--- config.mk ---
export PLATFORM = asap7
export DESIGN_NAME = fifo_wr_arb
export DESIGN_NICKNAME = d
export VERILOG_FILES = /design/src/rtl/fifo_wr_arb.sv
export SDC_FILE = /design/constraint.sdc
export NUM_CORES = 1
export LEC_CHECK = 0
export BUFFER_PORTS_ARGS = -buffer_cell BUFx2_ASAP7_75t_R
export CAP_MARGIN = 20
export CORE_MARGIN = 0.5
export CORE_UTILIZATION = 40
export CORNER = TC
export CTS_CLUSTER_SIZE = 25
export DETAILED_ROUTE_END_ITERATION = 10
export HOLD_SLACK_MARGIN = 15.0
export PLACE_DENSITY = 0.72
export SYNTH_ARGS = -nofsm -noshare
export SYNTH_HDL_FRONTEND = slang
export SYNTH_SLANG_ARGS = --single-unit
export TNS_END_PERCENT = 5
--- constraint.sdc ---
# times in ps, capacitances in fF
create_clock -name clk -period 536 [get_ports clk]
set_clock_uncertainty 20 [all_clocks]
set_input_delay 26.8 -clock clk [delete_from_list [all_inputs] [get_ports clk]]
set_output_delay 26.8 -clock clk [all_outputs]
set_load 0.5 [all_outputs]
--- src/rtl/fifo_wr_arb.sv ---
// ---------------------------------------------------------------------------
// fifo_wr_arb
//   Round-robin arbiter sharing one FIFO write port among N valid/ready
//   producers. One producer is granted per cycle, combinationally from the
//   registered owner/burst state, req_valid and fifo_full. An owner may keep
//   the port for at most MAX_BURST consecutive beats while others wait; after
//   that the search rotates starting at owner+1, with the owner checked last.
//
// Parameters
//   DW         data width (matches the FIFO)
//   N          number of producers, 2..16
//   MAX_BURST  maximum consecutive grants to one owner, >= 1
//
// Ports
//   clk        clock, rising edge
//   rst        synchronous active-high reset
//   req_valid  [N]      producer i has a word
//   req_data   [N*DW]   producer i word at [i*DW +: DW]
//   req_ready  [N]      producer i word accepted this cycle (one-hot or zero)
//   fifo_din   [DW]     FIFO write data, 0 when nothing is granted
//   fifo_we             FIFO write enable
//   fifo_full           FIFO full; blocks every grant in the same cycle
//   grant_id   [clog2N] registered index of the current/last owner
// ---------------------------------------------------------------------------
module fifo_wr_arb #(
    parameter int DW        = 32,
    parameter int N         = 4,
    parameter int MAX_BURST = 4
) (
    input  logic                 clk,
    input  logic                 rst,
    input  logic [N-1:0]         req_valid,
    input  logic [N*DW-1:0]      req_data,
    output logic [N-1:0]         req_ready,
    output logic [DW-1:0]        fifo_din,
    output logic                 fifo_we,
    input  logic                 fifo_full,
    output logic [$clog2(N)-1:0] grant_id
);

    localparam int IW = $clog2(N);
    localparam int CW = $clog2(MAX_BURST + 1);

    typedef enum logic {
        IDLE = 1'b0,
        OWN  = 1'b1
    } state_t;

    state_t          state_q, state_d;
    logic [IW-1:0]   owner_q, owner_d;
    logic [CW-1:0]   burst_q, burst_d;

    logic [DW-1:0]   data_arr [N];
    logic            keep;      // current owner continues its burst
    logic            gnt_vld;
    logic [IW-1:0]   gnt_idx;
    logic [IW-1:0]   cand;
    int              pos;

    always_comb begin
        for (int i = 0; i < N; i++) begin
            data_arr[i] = req_data[i*DW +: DW];
        end
    end

    // Grant decision
    always_comb begin
        keep    = (state_q == OWN) && req_valid[owner_q] &&
                  (burst_q < CW'(MAX_BURST));
        gnt_vld = 1'b0;
        gnt_idx = owner_q;
        cand    = owner_q;
        pos     = 0;
        if (keep) begin
            gnt_vld = 1'b1;
            gnt_idx = owner_q;
        end else begin
            // Walk the rotation backwards so the last hit is the first valid
            // index in the order owner+1, owner+2, ..., owner.
            for (int i = N; i >= 1; i--) begin
                pos = int'(owner_q) + i;
                if (pos >= N) pos = pos - N;
                cand = IW'(pos);
                if (req_valid[cand]) begin
                    gnt_vld = 1'b1;
                    gnt_idx = cand;
                end
            end
        end
        // Full FIFO or reset aborts any grant in the same cycle.
        if (rst || fifo_full) begin
            gnt_vld = 1'b0;
        end
    end

    // Write port and handshake
    always_comb begin
        for (int i = 0; i < N; i++) begin
            req_ready[i] = gnt_vld && (gnt_idx == IW'(i));
        end
        fifo_we  = gnt_vld;
        fifo_din = gnt_vld ? data_arr[gnt_idx] : '0;
    end

    // Next state
    always_comb begin
        state_d = state_q;
        owner_d = owner_q;
        burst_d = burst_q;
        if (!fifo_full) begin
            if (gnt_vld) begin
                state_d = OWN;
                if (keep) begin
                    burst_d = burst_q + CW'(1);
                end else begin
                    // New owner, or lone owner re-won after a full burst.
                    owner_d = gnt_idx;
                    burst_d = CW'(1);
                end
            end else begin
                // Nobody valid: owner is kept so the next search starts after it.
                state_d = IDLE;
            end
        end
    end

    always_ff @(posedge clk) begin
        if (rst) begin
            state_q <= IDLE;
            owner_q <= IW'(N - 1);   // first search after reset starts at 0
            burst_q <= '0;
        end else begin
            state_q <= state_d;
            owner_q <= owner_d;
            burst_q <= burst_d;
        end
    end

    assign grant_id = owner_q;

endmodule

==> impl_metrics.ini <==
[route]
drt-vias-per-instance = 8.01
route.detailed.drc = 0
route.vias.total = 6730
drt-total-wl_mm = 1.71
detail_route.first_pass.iterations = 4
detailedRoute.firstIterationViolations = 226
drt.antenna.violating_nets = 0
wl_per_cell_um = 2.03

[logic_synthesis]
synthesis.instances = 635
postSynthNetCount = 770
ys_seq_area_share_pct = 2.86
synth.ff_latch_count = 6
yosysTopAreaCellShare_pct = 28.3
yosysUniqueCellTypes = 25
synth_top_area_cell = NAND2x1_ASAP7_75t_R
synthesis_warnings = 1
synth_top_flop_cell = DFFHQNx1_ASAP7_75t_R
synth_async_sr_flop_share_pct = 0
avgSynthCellArea_um2 = 0.0965
synth.area.top_cells = NAND2x1_ASAP7_75t_R 28%, OA211x2_ASAP7_75t_R 13%, AO32x1_ASAP7_75t_R 12%, OR5x1_ASAP7_75t_R 12%, BUFx2_ASAP7_75t_R 8.7%
synthesis.area_um2 = 61.3
netlist_top_cells_count = 198 x NAND2x1_ASAP7_75t_R, 74 x INVx1_ASAP7_75t_R, 73 x BUFx2_ASAP7_75t_R
synthMostInstantiatedCell = NAND2x1_ASAP7_75t_R

[global_routing]
first_global_vias = 6007
globalRouteOverflowTotal = 0
global_route.usage.total_pct = 10.9
pin_count_of_the_biggest_net_entering_global_routing = 102
global_route_wire_length_before_repair_mm = 2.68

[timing]
slew-limit-headroom_pct = 28.1
hold_violations = 0
achievable-frequency_ghz = 2.02
worst_slew_pin_slew_ps = 230
unrepaired_setup_endpoints_after_global_routing = false
finalCritPeriodShare_pct = 92.4
summed_negative_setup_slack_over_all_endpoints_ps = 0
maxSlewViolCount = 0
timing.final.crit_period_ps = 495
least_setup_slack_across_all_paths_after_layout_ps = 40.6
fin_worst_hold_slack_ps = 17.4
finalSetupViolations = 0

[finish]
area.growth.synth_to_final_pct = 18.2
area.sequential_um2 = 1.78
nFillCells = 836
final-instance-count-excl-fill = 840
number_of_diodes_added_for_antenna_fixing = 0
multi_input_comb_area_um2 = 49.4
final_area_um2 = 72.4
drive_gt1_share_pct = 38.1
fin_nets = 886

[worst_hold_path]
hp-class = in -> reg
worst_hold_startpoint = fifo_full

[floorplan]
start_util_pct = 40.9
core_area_um2 = 150
placement_rows = 45
pin_count = 174
dieArea_um2 = 179
fp.dieW_um = 13.4
die-height_um = 13.4

[critical_path]
cp_max_fo = 30
timing.critical_path.from_type = flop
criticalPathCategory = reg -> out
timing.critical_path.slowest_cell_delay_ps = 95
worst_setup_path_end_kind = output pin
timing.critical_path.mode_cell = OA211x2_ASAP7_75t_R
critical_path_arrival_ps = 449
critical_path.reg2reg.startpoint = grant_id[0]
cpMaxStageDelayCell = DFFHQNx3_ASAP7_75t_R
worstSetupStartpoint = grant_id[0]
critical_path.cell_chain = NAND2x1 -> OA211x2 -> OR3x2 -> BUFx6f -> AO32x1 -> OA211x2 -> OAI22x1 -> BUFx2
crit_required_ps = 489

[clock_tree]
htree_levels = 1
clock_sinks = 6
clk_latency_ps = 45
clk_root_buffer_cell = BUFx4_ASAP7_75t_R
cts_tree = built
cts_buffer_depth = 2
clock_buffers_created_by_tritoncts = 3
worst_setup_hold_path_clk_slew_ps = 11

[place]
dp_slack_ps = 95.2
dpl-instance-area_um2 = 71.7
post-dp-hpwl_mm = 1.14
gpl.final_weighted_congestion = 0.558
placed_cells_incl_taps = 832
port_buffers = 173

[pwr]
power_density_nw_per_um2 = 4270
ir_drop_mv = 1.28
total_leakage_power_nw = 55.8

[status]
run_status = completed

[job]
max-cap-violations = 0
logic make-up after synthesis:
family                 count (synthesis)  synth area share [%]
AND/OR/NAND/NOR                      287                  44.7
buffers and inverters                160                  16.4
AO/OA/AOI/OAI                        180                  35.5
XOR/XNOR                               2                 0.524
flip-flops                             6                  2.86
sequential cells by signal, summed over array words and instances, names as in the netlist:
signal    cells
state_q       1
grant_id      2
burst_q       3
critical path: cells and delay by family (launching register included):
family          cells  cell delay [ps]
flops               1               95
compound gates      4              139
buf+inv             2               63
simple gates        2               88
final cells by class:
class                           count  share of cell area, %
Multi-Input combinational cell    469                   68.3
Timing Repair Buffer              196                   20.4
Inverter                           75                   4.65
Tap cell                           90                   3.63
Sequential cell                     6                   2.46
Clock buffer                        4                  0.524
worst paths after layout:
check | end | slack [ps] | cells after the start
hold / removal | state_q | 17 | 5
setup / recovery | fifo_din[10] | 41 | 8
setup reg to reg | grant_id[0] | 124 | 7
hold reg to reg | state_q | 50 | 2
stage by stage:
step                      util [%]  power (W)
after floorplan                  -   0.000247
after global placement        47.9   0.000288
after detailed placement      47.9   0.000289
after CTS                     48.4   0.000307
after global routing          48.4   0.000321
final                         48.4   0.000309
where the power goes:
group          leakage [nW]  switching [W]  total [W]  internal (W)
registers              1.44     0.00000358  0.0000186     0.0000150
clock network         0.426     0.00000504  0.0000168     0.0000118
logic                  53.9       0.000140   0.000274      0.000133
metal layers:
layer	track usage [%]	wire (um)	part of all wire [%]	up-vias
M6	0	0	0	0
M2	26.2	579	34	3396
M1	-	-	-	2585
M7	0	0	0	-
M5	1.28	47	2.8	0
M3	22.2	824	48	639
M4	2.46	255	15	110
layout by cell type, fill, tap and decap left out, types with 2 or more instances in the layout:
cell	instances
XNOR2x2_ASAP7_75t_R	2
DFFHQNx1_ASAP7_75t_R	5
NOR2x1_ASAP7_75t_R	11
BUFx4_ASAP7_75t_R	3
OA21x2_ASAP7_75t_R	3
BUFx6f_ASAP7_75t_R	4
OR2x2_ASAP7_75t_R	4
OA211x2_ASAP7_75t_R	69
INVx1_ASAP7_75t_R	73
OR3x1_ASAP7_75t_R	3
AOI21x1_ASAP7_75t_R	3
BUFx3_ASAP7_75t_R	15
OAI22x1_ASAP7_75t_R	33
BUFx2_ASAP7_75t_R	178
AO32x1_ASAP7_75t_R	64
OR5x1_ASAP7_75t_R	64
NAND2x1_ASAP7_75t_R	198
AND2x2_ASAP7_75t_R	2
NAND3x1_ASAP7_75t_R	2
AO21x1_ASAP7_75t_R	6
timing repair:
item,in CTS,in global routing
gates resized for setup,0,0
hold buffers,4,0
endpoints found under the hold margin,5,0
setup buffers,0,0
Note: power is estimated with default switching activity, not from simulation.
